<file path="config.mk">
export PLATFORM = asap7
export DESIGN_NAME = piano_keypad_poly
export DESIGN_NICKNAME = d
export VERILOG_FILES = /design/src/rtl/piano_keypad_poly.sv
export SDC_FILE = /design/constraint.sdc
export NUM_CORES = 1
export LEC_CHECK = 0
export BUFFER_PORTS_ARGS = -buffer_cell BUFx2_ASAP7_75t_R
export CAP_MARGIN = 0
export CORE_ASPECT_RATIO = 1.5
export CORE_MARGIN = 2.5
export CORE_UTILIZATION = 30
export CORNER = BC
export DETAILED_ROUTE_END_ITERATION = 8
export PLACE_DENSITY_LB_ADDON = 0.1
export SLEW_MARGIN = 10
export SYNTH_ARGS = -nofsm -noshare
export SYNTH_HDL_FRONTEND = slang
export SYNTH_SLANG_ARGS = --single-unit
</file>
<file path="constraint.sdc">
# times in ps, capacitances in fF
create_clock -name clk -period 780 [get_ports clk]
set_input_delay 39 -clock clk [delete_from_list [all_inputs] [get_ports clk]]
set_output_delay 39 -clock clk [all_outputs]
set_load 5 [all_outputs]
</file>
<file path="src/rtl/piano_keypad_poly.sv">
// Polyphonic keypad mapper: turns the scanner's ready/keycode stream into up
// to VOICES note/octave pairs, with a saturating octave register, a panic key
// and a runtime momentary/latch (toggle) mode.
//
// Ports:
//   clk      - clock
//   rst      - synchronous active-high reset
//   ready    - scanner reports a held key
//   keycode  - key index, valid while ready is high
//   latch    - 0 = momentary mode, 1 = latch mode
//   notes    - voice i note in [4i+3:4i], 0 = rest, 1..12 = C..B
//   octaves  - octave captured at allocation of voice i, 0 when inactive
//   active   - bit i high while voice i sounds
//   octave   - current octave register
//   changed  - one-cycle pulse on any change of notes/octaves/active
module piano_keypad_poly #(
  parameter int unsigned VOICES    = 4,
  parameter int unsigned OCT_MIN   = 0,
  parameter int unsigned OCT_MAX   = 9,
  parameter int unsigned OCT_RESET = 4
) (
  input  logic                  clk,
  input  logic                  rst,
  input  logic                  ready,
  input  logic [4:0]            keycode,
  input  logic                  latch,
  output logic [4*VOICES-1:0]   notes,
  output logic [4*VOICES-1:0]   octaves,
  output logic [VOICES-1:0]     active,
  output logic [3:0]            octave,
  output logic                  changed
);

  localparam int unsigned NW = 4 * VOICES;
  localparam int unsigned PW = (VOICES > 1) ? $clog2(VOICES) : 1;

  localparam logic [4:0] KEY_OCT_UP   = 5'd15;
  localparam logic [4:0] KEY_OCT_DOWN = 5'd19;
  localparam logic [4:0] KEY_PANIC    = 5'd18;

  logic          ready_q;
  logic [4:0]    keycode_q;
  logic          latch_q;
  logic [PW-1:0] steal_ptr;

  logic          press;
  logic          release_ev;
  logic          latch_fall;
  logic [3:0]    key_note;
  logic [4:0]    oct5;

  logic [NW-1:0]     nxt_notes;
  logic [NW-1:0]     nxt_octaves;
  logic [VOICES-1:0] nxt_active;
  logic [3:0]        nxt_octave;
  logic [PW-1:0]     nxt_steal;
  logic              nxt_changed;

  logic              hit;
  logic [PW-1:0]     hit_idx;
  logic              free;
  logic [PW-1:0]     free_idx;

  // Keypad position to note number; 0 marks a non-note key.
  function automatic logic [3:0] map_key(input logic [4:0] k);
    case (k)
      5'd4:    map_key = 4'd1;
      5'd8:    map_key = 4'd2;
      5'd5:    map_key = 4'd3;
      5'd9:    map_key = 4'd4;
      5'd6:    map_key = 4'd5;
      5'd7:    map_key = 4'd6;
      5'd11:   map_key = 4'd7;
      5'd12:   map_key = 4'd8;
      5'd16:   map_key = 4'd9;
      5'd13:   map_key = 4'd10;
      5'd17:   map_key = 4'd11;
      5'd14:   map_key = 4'd12;
      default: map_key = 4'd0;
    endcase
  endfunction

  // Event detection; a keycode change under a held ready counts as a new press.
  always_comb begin
    press      = ready & (~ready_q | (keycode != keycode_q));
    release_ev = ~ready & ready_q;
    latch_fall = latch_q & ~latch;
    key_note   = map_key(keycode);
    oct5       = {1'b0, octave};
  end

  // Next-state computation for voices, octave and steal pointer.
  always_comb begin
    nxt_notes   = notes;
    nxt_octaves = octaves;
    nxt_active  = active;
    nxt_octave  = octave;
    nxt_steal   = steal_ptr;
    hit         = 1'b0;
    hit_idx     = '0;
    free        = 1'b0;
    free_idx    = '0;

    if (latch_fall) begin
      nxt_notes   = '0;
      nxt_octaves = '0;
      nxt_active  = '0;
    end

    // Octave steps saturate; the 5-bit compare keeps the down-step from wrapping.
    if (press && keycode == KEY_OCT_UP) begin
      if (oct5 < 5'(OCT_MAX)) nxt_octave = 4'(oct5 + 5'd1);
    end
    if (press && keycode == KEY_OCT_DOWN) begin
      if (oct5 > 5'(OCT_MIN)) nxt_octave = 4'(oct5 - 5'd1);
    end

    if (press && keycode == KEY_PANIC) begin
      nxt_notes   = '0;
      nxt_octaves = '0;
      nxt_active  = '0;
    end

    if (!latch) begin
      if (press || release_ev) begin
        nxt_notes   = '0;
        nxt_octaves = '0;
        nxt_active  = '0;
      end
      if (press && key_note != 4'd0) begin
        nxt_notes[3:0]   = key_note;
        nxt_octaves[3:0] = octave;
        nxt_active[0]    = 1'b1;
      end
    end else if (press && key_note != 4'd0) begin
      for (int i = 0; i < int'(VOICES); i++) begin
        if (!hit && active[i] && notes[4*i +: 4] == key_note &&
            octaves[4*i +: 4] == octave) begin
          hit     = 1'b1;
          hit_idx = PW'(i);
        end
        if (!free && !active[i]) begin
          free     = 1'b1;
          free_idx = PW'(i);
        end
      end
      if (hit) begin
        nxt_notes[4*int'(hit_idx) +: 4]   = 4'd0;
        nxt_octaves[4*int'(hit_idx) +: 4] = 4'd0;
        nxt_active[hit_idx]               = 1'b0;
      end else if (free) begin
        nxt_notes[4*int'(free_idx) +: 4]   = key_note;
        nxt_octaves[4*int'(free_idx) +: 4] = octave;
        nxt_active[free_idx]               = 1'b1;
      end else begin
        nxt_notes[4*int'(steal_ptr) +: 4]   = key_note;
        nxt_octaves[4*int'(steal_ptr) +: 4] = octave;
        nxt_active[steal_ptr]               = 1'b1;
        nxt_steal = (steal_ptr == PW'(VOICES - 1)) ? '0 : PW'(steal_ptr + PW'(1));
      end
    end

    nxt_changed = (nxt_notes != notes) || (nxt_octaves != octaves) ||
                  (nxt_active != active);
  end

  // State and output registers.
  always_ff @(posedge clk) begin
    if (rst) begin
      notes     <= '0;
      octaves   <= '0;
      active    <= '0;
      octave    <= 4'(OCT_RESET);
      changed   <= 1'b0;
      steal_ptr <= '0;
      ready_q   <= 1'b0;
      keycode_q <= '0;
      latch_q   <= 1'b0;
    end else begin
      notes     <= nxt_notes;
      octaves   <= nxt_octaves;
      active    <= nxt_active;
      octave    <= nxt_octave;
      changed   <= nxt_changed;
      steal_ptr <= nxt_steal;
      ready_q   <= ready;
      keycode_q <= keycode;
      latch_q   <= latch;
    end
  end

endmodule

</file>
==> results by group, run 1 <==
Power and ir drop
  • Worst vdd ir: 0.8577 mV
  • PD cells: 2911 mW/mm^2
  • Leak Pwr: 59.20 nW

Job
  • Maxcap violations: 0

Timing
  • Post-route clock period utilization: 57.81%
  • Final Hold Viols: 0
  • Least-Margin Pin Slew: 184.1 ps
  • Fmax: 2218 MHz
  • Clk_skew: 3.420 ps
  • Setup TNS: 0 ps
  • Final Critical Period: 450.9 ps
  • Setup Viol. Count Final: 0
  • Relative slew slack: 42.47%
  • Final hold slack: 8.798 ps
  • Max-slew violations: 0
  • RSZ-0062 raised after global routing: false

Yosys
  • Register area share after synthesis: 18.27%
  • Net count after synthesis: 717
  • Adder-cell share of the synthesized area: 0%
  • Simple-gate share of the synthesized area: 35.52%
  • Synthesized instance count: 708
  • Yosys warnings: 1
  • Compound-Gate Fraction of Synth Area: 31.65%
  • Syn Area/Cell: 0.1127 sq um
  • Post-Synthesis Cell Area: 79.80 sq um
  • Largest family of logic cells by synthesized area: simple AND/OR/NAND/NOR gates
  • Post-synthesis cell type count: 41
  • XOR/XNOR Fraction of Synth Area: 7.089%
  • #FFs+latches synth: 50

Detailed routing
  • Routed via count: 7263
  • Post-Route WL: 3.141 mm
  • 1st-iter DRT viols: 175
  • DRT antenna net count: 0
  • DRC Markers: 0
  • Detailed-route wire length per cell: 3.619 um
  • TritonRoute pass-1 iters: 4
  • Post-detailed-route via-to-cell ratio: 8.368

Floorplanning
  • Initial Utilization: 30.60%
  • Placement Rows: 73
  • DIE AREA: 457.4 sq um
  • Die Height: 24.97 um
  • Chip width: 18.32 um
  • Core area: 260.8 sq um
  • Boundary pin count: 50

Clock tree
  • Clock transition at path regs: 23 ps
  • CTS tree: done
  • H-tree levels: 2
  • CTS Buf Count: 5
  • Worst-Skew Late Latency: 48 ps
  • Post-CTS setup buffers: 0
  • PostCTS Resize Cnt: 0
  • Hold_buf cts: 0
  • Clock sink total: 50
  • Clk root buf: BUFx4
  • Clk buf depth: 2

Finish
  • Final Core Density: 32.76%
  • Non-Filler Instances: 868
  • Fillers: 1323
  • Share of layout cells above drive strength 1: 33.10%
  • Footprint of the multi-input gates: 59.25 sq um
  • Reg area: 14.58 sq um
  • Most frequent cells in the layout: INVx1, AND2x2, OR3x1
  • Area added between synthesis and finish: 7.053%
  • Diode count: 0
  • Nets: 730

Placed design
  • Post-DP HPWL: 2.401 mm
  • Placed Cells incl. Taps: 860
  • IO buf count: 49
  • GP Congestion: 0.6095

Outcome
  • Status: finished clean

Global route
  • Fraction of M2 tracks used by global routing: 15.17%
  • Grt M3 use: 18.39%
  • First-pass GRT wire length: 4.333 mm
  • Gr usage total: 7.939%
  • Largest net degree at the start of global routing: 46
  • Total gr overflow: 0
  • Vias in the first global route: 6426
  • GRT busiest layer: M3
  • M4 Track Usage GR: 1.908%

Setup path
  • Critical path fanouts, max: 15
  • Critical Path AT: 498 ps
  • Kind of critical path: flip-flop to flip-flop
  • Critical Path Start Type: flip-flop
  • Worst EP required: 827 ps
  • Endpoint type of the worst setup path: flip-flop

Worst hold path
  • HP Class: input port to flip-flop
[Yosys cell counts (all sizes together)]
master | instances | area share, %
AO211 | 4 | 1.2
OA31 | 3 | 0.82
AO222 | 4 | 0.88
XNOR2 | 29 | 5.9
AO31 | 4 | 1.2
NAND2 | 45 | 5.0
AND3 | 45 | 4.9
AOI22 | 4 | 0.73
OAI21 | 16 | 2.3
OR3 | 54 | 5.9
AO32 | 26 | 3.8
NOR2 | 37 | 4.1
OA222 | 2 | 0.44
AOI21 | 14 | 2.0
AOI211 | 3 | 0.66
OA22 | 4 | 0.73
INV | 58 | 3.2
AO221 | 7 | 1.3
OA211 | 10 | 1.5
OR4 | 18 | 2.3
AO22 | 6 | 0.99
OR5 | 8 | 1.2
OR2 | 12 | 1.3
NOR3 | 5 | 1.0
DFFHQN | 50 | 18
XOR2 | 6 | 1.2
BUF | 45 | 4.3
OA33 | 2 | 0.37
OAI22 | 8 | 1.5
AO21 | 53 | 5.8
OA21 | 43 | 5.5
AND5 | 7 | 1.0
AND4 | 16 | 2.0
AND2 | 59 | 6.5
NAND3 | 1 | 0.20
[power breakdown]
part / total, mW / leakage (nW) / switching [mW] / internal (mW)
sequential: 0.103 / 8.15 / 0.00395 / 0.0988
clock: 0.0648 / 0.739 / 0.0359 / 0.0289
combinational: 0.0812 / 50.3 / 0.0469 / 0.0342
[per-stage QoR]
stage	cell area, sq um	worst slack (ps)	power [mW]
2_1_floorplan	79.80	388.9	0.1736
3_3_place_gp	84.29	305.7	0.1866
3_5_place_dp	84.49	303.3	0.1868
4_1_cts	85.42	337.2	0.2495
5_1_grt	85.42	322.0	0.2551
6_report	85.42	329.1	0.2487
[final timing paths]
check | startpoint | end | slack, ps | cells past startpoint
worst max register to register | octave[3]$_SDFF_PP0_ | changed$_SDFF_PP0_ | 329 | 13
worst min register to register | notes[9]$_SDFF_PP0_ | notes[9]$_SDFF_PP0_ | 56 | 2
worst max-delay path | octave[3]$_SDFF_PP0_ | changed$_SDFF_PP0_ | 329 | 13
worst min-delay path | ready | ready_q$_SDFF_PP0_ | 9 | 2
[logic make-up after synthesis]
| family | Yosys count |
|---|---|
| AO/OA/AOI/OAI | 213 |
| buffers and inverters | 103 |
| AND/OR/NAND/NOR | 307 |
| flip-flops | 50 |
| XOR/XNOR | 35 |
[sequential cells by signal (all words and copies together), names as in the netlist]
name	cells
notes	16
octaves	16
keycode_q	5
active	4
octave	4
steal_ptr	2
changed	1
latch_q	1
ready_q	1
[worst max-delay path, stage by stage (launching register included)]
cell and delay [ps]:
DFFHQNx1 84, INVx1 40, AO222x2 43, OR3x1 22
AO211x2 19, AOI211x1 21, AOI22x1 22, AND3x1 37
AND2x2 29, AO32x1 25, OR3x1 22, OR5x1 36
OR4x1 29, OA31x2 17
[routing by layer]
metal  wire length, um  up-vias
M5                 138        2
M4                 235       91
M1                   -     2609
M7                   0        -
M2                1062     4073
M6                   0        0
M3                1703      488
[layout make-up]
class / instances / share of cell area [%]
clock buffers: 8 / 1.092
well taps: 146 / 4.984
multi-input cells: 555 / 69.36
flip-flops and latches: 50 / 17.07
inverters: 58 / 2.970
repair buffers: 51 / 4.523
Power figures use the tool's default switching activity.
==> run 2: changes to the inputs <==
clock period = 410 ps   (was 780 ps; I/O delays follow)
==> results by group, run 2 (synthesis gave the netlist of run 1 again) <==
Detailed routing
  • DRT antenna net count: 0 (unchanged)
  • Wire length on M2: 1.053 mm (-0.85%)
  • Detailed-route wire length per cell: 3.438 um (-5.0%)
  • Post-detailed-route via-to-cell ratio: 8.205 (-1.9%)
  • DRC Markers: 0 (unchanged)
  • M3 WL: 1.782 mm (+4.6%)
  • TritonRoute pass-1 iters: 4 (unchanged)
  • Post-Route WL: 3.201 mm (+1.9%)
  • Routed via count: 7639 (+5.2%)
  • 1st-iter DRT viols: 182 (+4.0%)
  • Wire length on M4: 247 um (+5.1%)

Finish
  • Final Core Density: 34.85% (+2.1 points)
  • Diode count: 0 (unchanged)
  • Regs by FF count: notes (16), octaves (16), keycode_q (5)
  • Area added between synthesis and finish: 13.89%
  • Share of layout cells above drive strength 1: 38.47% (+5.4 points)
  • Most frequent cells in the layout: INVx1, AND2x2, BUFx3
  • Nets: 794 (+8.8%)
  • Fillers: 1359 (+2.7%)

Setup path
  • Kind of critical path: flip-flop to flip-flop
  • Endpoint type of the worst setup path: flip-flop
  • Critical path fanouts, max: 7 (-8)
  • Worst EP required: 457 ps (-370 ps)
  • Critical Path AT: 444 ps (-54 ps)
  • Critical Path Start Type: flip-flop

Worst hold path
  • HP Class: input port to flip-flop

Floorplanning
  • Chip width: 18.32 um (unchanged)
  • Placement Rows: 73 (unchanged)
  • Initial Utilization: 30.60% (unchanged)
  • Core area: 260.8 sq um (unchanged)
  • DIE AREA: 457.4 sq um (unchanged)
  • Boundary pin count: 50 (unchanged)
  • Die Height: 24.97 um (unchanged)

Power and ir drop
  • Total power: 0.4640 mW (+87%)
  • PD cells: 5105 mW/mm^2 (+75%)
  • Leak Pwr: 65.76 nW (+11%)
  • Worst vdd ir: 1.415 mV (+65%)

Clock tree
  • Clock sink total: 50 (unchanged)
  • CTS Buf Count: 5 (unchanged)
  • Clk root buf: BUFx4
  • PostCTS Resize Cnt: 0 (unchanged)
  • H-tree levels: 2 (unchanged)
  • Post-CTS setup buffers: 0 (unchanged)
  • Clock transition at path regs: 22 ps (about the same)
  • Worst-Skew Late Latency: 47 ps (about the same)
  • Clk buf depth: 2 (unchanged)
  • CTS tree: done

Timing
  • Final Critical Period: 397.9 ps (-53.02 ps)
  • Setup TNS: 0 ps (unchanged)
  • Least-Margin Pin Slew: 145.5 ps (-38.56 ps)
  • Post-route clock period utilization: 97.05% (+39 points)
  • Relative slew slack: 54.53% (+12 points)
  • RSZ-0062 raised after global routing: false
  • Clk_skew: 3.880 ps (+0.4600 ps)
  • Max-slew violations: 0 (unchanged)
  • Setup Viol. Count Final: 0 (unchanged)
  • Fmax: 2513 MHz (+13%)
  • Final Hold Viols: 0 (unchanged)

Global route
  • Fraction of M2 tracks used by global routing: 14.78% (-0.39 points)
  • First-pass GRT wire length: 4.412 mm (+1.8%)
  • Largest net degree at the start of global routing: 37 (-20%)
  • Gr usage total: 8.115% (+0.18 points)
  • M4 Track Usage GR: 2.043% (+0.14 points)
  • Grt M3 use: 19.58% (+1.2 points)
  • GRT busiest layer: M3
  • Vias in the first global route: 6642 (+3.4%)
  • Total gr overflow: 0 (unchanged)

Placed design
  • Post-DP HPWL: 2.592 mm (+8.0%)
  • GP Congestion: 0.6211 (+1.9%)
  • IO buf count: 49 (unchanged)

Job
  • Maxcap violations: 0 (unchanged)

Outcome
  • Status: finished clean
-- run 2: cell count changes in the layout (fill, tap and decap cells not counted) --
cell | before | now
BUFx3 | 1 | 58
BUFx6f | 0 | 5
BUFx2 | 50 | 54
BUFx10 | 1 | 0
BUFx12 | 1 | 0
BUFx4f | 1 | 0
-- run 2: final timing paths --
| path | from | endpoint | slack (ps) | depth (start not counted) |
|---|---|---|---|---|
| setup / recovery | octave[2]$_SDFF_PP1_ | changed$_SDFF_PP0_ | 12 | 13 |
| hold / removal | ready | ready_q$_SDFF_PP0_ | 4 | 3 |
| setup reg to reg | octave[2]$_SDFF_PP1_ | changed$_SDFF_PP0_ | 12 | 13 |
| hold reg to reg | octaves[2]$_SDFF_PP0_ | octaves[2]$_SDFF_PP0_ | 59 | 3 |
-- run 2: area by class of cell --
cell class | instances | area (sq um) | area share, %
Clock buffer | 7 | 0.6561 | 0.7220
Tap cell | 146 | 4.257 | 4.685
Inverter | 58 | 2.537 | 2.792
Timing Repair Buffer | 115 | 9.594 | 10.56
Sequential cell | 50 | 14.58 | 16.04
Multi-Input combinational cell | 555 | 59.25 | 65.20
-- run 2: metal layers --
layer | share of wire, % | up-vias
M7 | 0.22 | -
M6 | 0 | 6
M5 | 3.4 | 6
M4 | 7.7 | 77
M3 | 56 | 508
M2 | 33 | 4306
M1 | - | 2736
-- run 2: power breakdown --
part           total, mW  leakage [nW]  switching (mW)  internal, mW
registers          0.193          8.15         0.00483         0.188
logic              0.171          57.1          0.0956        0.0753
clock network      0.100         0.468          0.0645        0.0358
total              0.464          65.8           0.165         0.299
-- run 2: metrics by stage --
stage / area (sq um) / setup slack (ps) / hold slack, ps / std cells
after global routing: 90.88 / 10.21 / 1.181 / 931
after global placement: 90.00 / 0.9231 / 42.26 / 921
final: 90.88 / 12.09 / 3.656 / 931
after CTS: 90.88 / 19.79 / 1.083 / 931
after floorplan: 79.80 / 26.08 / 23.45 / 708
after detailed placement: 90.00 / 0.7823 / 42.36 / 921
-- run 2: critical path, cell delays in order, from the launching register on --
cell and delay, ps:
DFFHQNx1 62, XOR2x2 35, AO21x1 11, OR3x1 16, AO211x2 21, AOI211x1 14
AO222x2 48, OA31x2 21, OR5x1 25, OR4x1 30, OR4x1 28, OR5x1 32
OR4x1 30, OA31x2 17
-- run 2: timing repair --
item                                   in CTS  in global routing
hold buffers                                3                  0
endpoints found under the hold margin       3                  0
setup endpoints to repair                   0                  0
==> run 3: changes to the inputs <==
ABC_AREA = 1   (was default)
==> results by group, run 3 <==
Finish
  • Area added between synthesis and finish: 8.458%
  • Final Core Density: 33.18% (-1.7 points)
  • Most frequent cells in the layout: NOR2x1, INVx1, NAND2x1
  • Nets: 1073 (+35%)
  • Most common cell after layout, fill and taps aside: NOR2x1
  • Share of layout cells above drive strength 1: 25.35% (-13 points)
  • Diode count: 0 (unchanged)
  • Non-Filler Instances: 1235 (+33%)
  • Design Area, Final: 117.6 sq um (+29%)
  • Regs by FF count: notes (16), octaves (16), keycode_q (5)

Timing
  • Setup TNS: 0 ps (unchanged)
  • Max-slew violations: 0 (unchanged)
  • RSZ-0062 raised after global routing: false
  • Fmax: 2592 MHz (+3.1%)
  • Final worst setup slack: 24.21 ps (+12.13 ps)
  • Post-route clock period utilization: 94.09% (-3.0 points)
  • Final Hold Viols: 0 (unchanged)
  • Clk_skew: 4.108 ps (+0.2280 ps)
  • Final hold slack: 5.775 ps (+2.119 ps)
  • Least-Margin Pin Slew: 121.0 ps (-24.54 ps)
  • Relative slew slack: 62.20% (+7.7 points)
  • Final Critical Period: 385.8 ps (-12.13 ps)
  • Setup Viol. Count Final: 0 (unchanged)

Yosys
  • Yosys warnings: 1 (unchanged)
  • Simple-gate share of the synthesized area: 42.03% (+6.5 points)
  • Net count after synthesis: 1025 (+43%)
  • Register area share after synthesis: 13.45% (-4.8 points)
  • XOR/XNOR Fraction of Synth Area: 6.400% (-0.69 points)
  • Synth top area share: 13.45% (-4.8 points)
  • Adder-cell share of the synthesized area: 0% (unchanged)
  • Compound-Gate Fraction of Synth Area: 27.34% (-4.3 points)
  • Most numerous cell in the Yosys netlist: NOR2x1
  • #FFs+latches synth: 50 (unchanged)
  • Post-synthesis cell type count: 36 (-12%)
  • Post-synth top cells: NOR2x1, INVx1, NAND2x1
  • Area leader, netlist: DFFHQNx1
  • Syn Area/Cell: 0.1067 sq um (-5.3%)
  • Post-synth ARST share: 0% (unchanged)
  • Post-Synthesis Cell Area: 108.4 sq um (+36%)
  • Largest family of logic cells by synthesized area: simple AND/OR/NAND/NOR gates
  • Synth Flop Type: DFFHQNx1
  • Synthesized instance count: 1016 (+44%)
  • Area contributors post-synth: DFFHQNx1, NOR2x1, NAND2x1, AOI21x1, OAI21x1

Placed design
  • GP Congestion: 0.5755 (-7.3%)
  • Post-DP HPWL: 2.849 mm (+9.9%)
  • Placed Cells incl. Taps: 1226 (+33%)
  • Placement Setup Slack: 6.182 ps (+5.399 ps)
  • Placement Cell Area: 116.3 sq um (+29%)
  • IO buf count: 49 (unchanged)

Global route
  • First-pass GRT wire length: 5.024 mm (+14%)
  • Total gr overflow: 0 (unchanged)
  • Largest net degree at the start of global routing: 32 (-14%)
  • Vias in the first global route: 7648 (+15%)
  • Gr usage total: 7.164% (-0.95 points)

Detailed routing
  • Post-Route WL: 3.486 mm (+8.9%)
  • Detailed-route wire length per cell: 2.823 um (-18%)
  • TritonRoute pass-1 iters: 3 (-1)
  • 1st-iter DRT viols: 98 (-46%)
  • DRT antenna net count: 0 (unchanged)
  • Post-detailed-route via-to-cell ratio: 6.666 (-19%)
  • Routed via count: 8232 (+7.8%)
  • DRC Markers: 0 (unchanged)

Power and ir drop
  • PD cells: 5322 mW/mm^2 (+4.2%)
  • Worst vdd ir: 1.770 mV (+25%)
  • Leak Pwr: 78.08 nW (+19%)
  • Total power: 0.6259 mW (+35%)

Clock tree
  • H-tree levels: 2 (unchanged)
  • Worst-Skew Late Latency: 42 ps (-5 ps)
  • CTS Buf Count: 5 (unchanged)
  • Clock sink total: 50 (unchanged)
  • Clk root buf: BUFx8
  • Clock transition at path regs: 17 ps (-5 ps)
  • Clk buf depth: 2 (unchanged)
  • CTS tree: done

Floorplanning
  • Initial Utilization: 30.59% (about the same)
  • Core area: 354.4 sq um (+36%)
  • Placement Rows: 85 (+16%)
  • Boundary pin count: 50 (unchanged)
  • Die Height: 28.28 um (+13%)
  • Chip width: 20.52 um (+12%)
  • DIE AREA: 580.4 sq um (+27%)

Setup path
  • Worst EP required: 439 ps (-18 ps)
  • Critical Path Start Type: flip-flop
  • Critical Path AT: 415 ps (-30 ps)
  • Critical path fanouts, max: 13 (+6)
  • Kind of critical path: flip-flop to flip-flop
  • Endpoint type of the worst setup path: flip-flop

Outcome
  • Status: finished clean

Job
  • Maxcap violations: 0 (unchanged)

Worst hold path
  • HP Class: input port to flip-flop
==> run 3: changes by cell type after synthesis, moves of 12 or more <==
| cell | previous run | this run |
|---|---|---|
| AO32x1 | 26 | 8 |
| NAND2x1 | 44 | 118 |
| AND4x1 | 16 | 0 |
| AND3x1 | 45 | 26 |
| NOR3x1 | 5 | 17 |
| AOI21x1 | 14 | 84 |
| NAND3x1 | 1 | 45 |
| XOR2x2 | 6 | 35 |
| NOR2x1 | 37 | 163 |
| OR3x1 | 54 | 1 |
| INVx1 | 58 | 143 |
| OR4x1 | 18 | 0 |
| XNOR2x2 | 26 | 5 |
| OAI21x1 | 16 | 83 |
==> run 3: final timing paths <==
| path | startpoint | endpoint | slack, ps | cells past startpoint |
|---|---|---|---|---|
| max | octave[2]$_SDFF_PP1_ | changed$_SDFF_PP0_ | 24 | 19 |
| min | ready | ready_q$_SDFF_PP0_ | 6 | 4 |
| max reg2reg | octave[2]$_SDFF_PP1_ | changed$_SDFF_PP0_ | 24 | 19 |
| min reg2reg | octaves[12]$_SDFF_PP0_ | octaves[12]$_SDFF_PP0_ | 61 | 3 |
==> run 3: what timing repair did <==
item	CTS	global route
resized for setup	0	3
setup endpoints to repair	0	1
hold endpoints to repair	1	0
hold buffers	1	0
setup buffers	0	0
==> run 3: logic make-up (layout without fill, tap and decap cells) <==
family                    count (synthesis)  in the layout
DFF                                      50             50
and+or+nand+nor                         447            447
AOI/OAI and AO/OA                       268            268
xor gates and xnor gates                 43             43
buffers and inverters                   208            257
==> run 3: per-layer routing <==
metal	up-vias	GRT usage [%]	wire length, um
M2	4658	14.03	1304
M1	3321	-	-
M5	2	1.227	61
M7	-	0	0
M3	214	17.24	1972
M6	2	0	0
M4	35	1.475	147
==> run 3: worst max-delay path, cell delays in order, from the launching register on <==
cell and delay, ps:
DFFHQNx2 54, INVx3 22, NAND2x1 17, NAND2x1 16
NOR3x1 19, NAND3x1 23, NOR3x2 27, INVx4 17
NAND3x2 11, BUFx3 27, OAI21x1 14, OAI21x1 14
OR2x2 20, NAND2x1 10, NOR2x1 10, NAND2x1 13
NOR2x1 12, NAND2x1 12, NOR2x1 10, AOI21x1 9
==> run 3: final cells by class <==
type                            count  area (sq um)
Sequential cell                    50         14.59
Multi-Input combinational cell    758         82.16
Fill cell                        1861         236.8
Timing Repair Buffer               93         7.640
Inverter                          156         7.115
Clock buffer                        6        0.9914
Clock inverter                      2        0.1458
Tap cell                          170         4.957
==> run 3: power by group <==
group	switching (mW)	internal, mW	leakage, nW
sequential	0.00895	0.192	8.15
combinational	0.181	0.104	69.0
clock	0.0751	0.0640	0.946
total	0.265	0.361	78.1
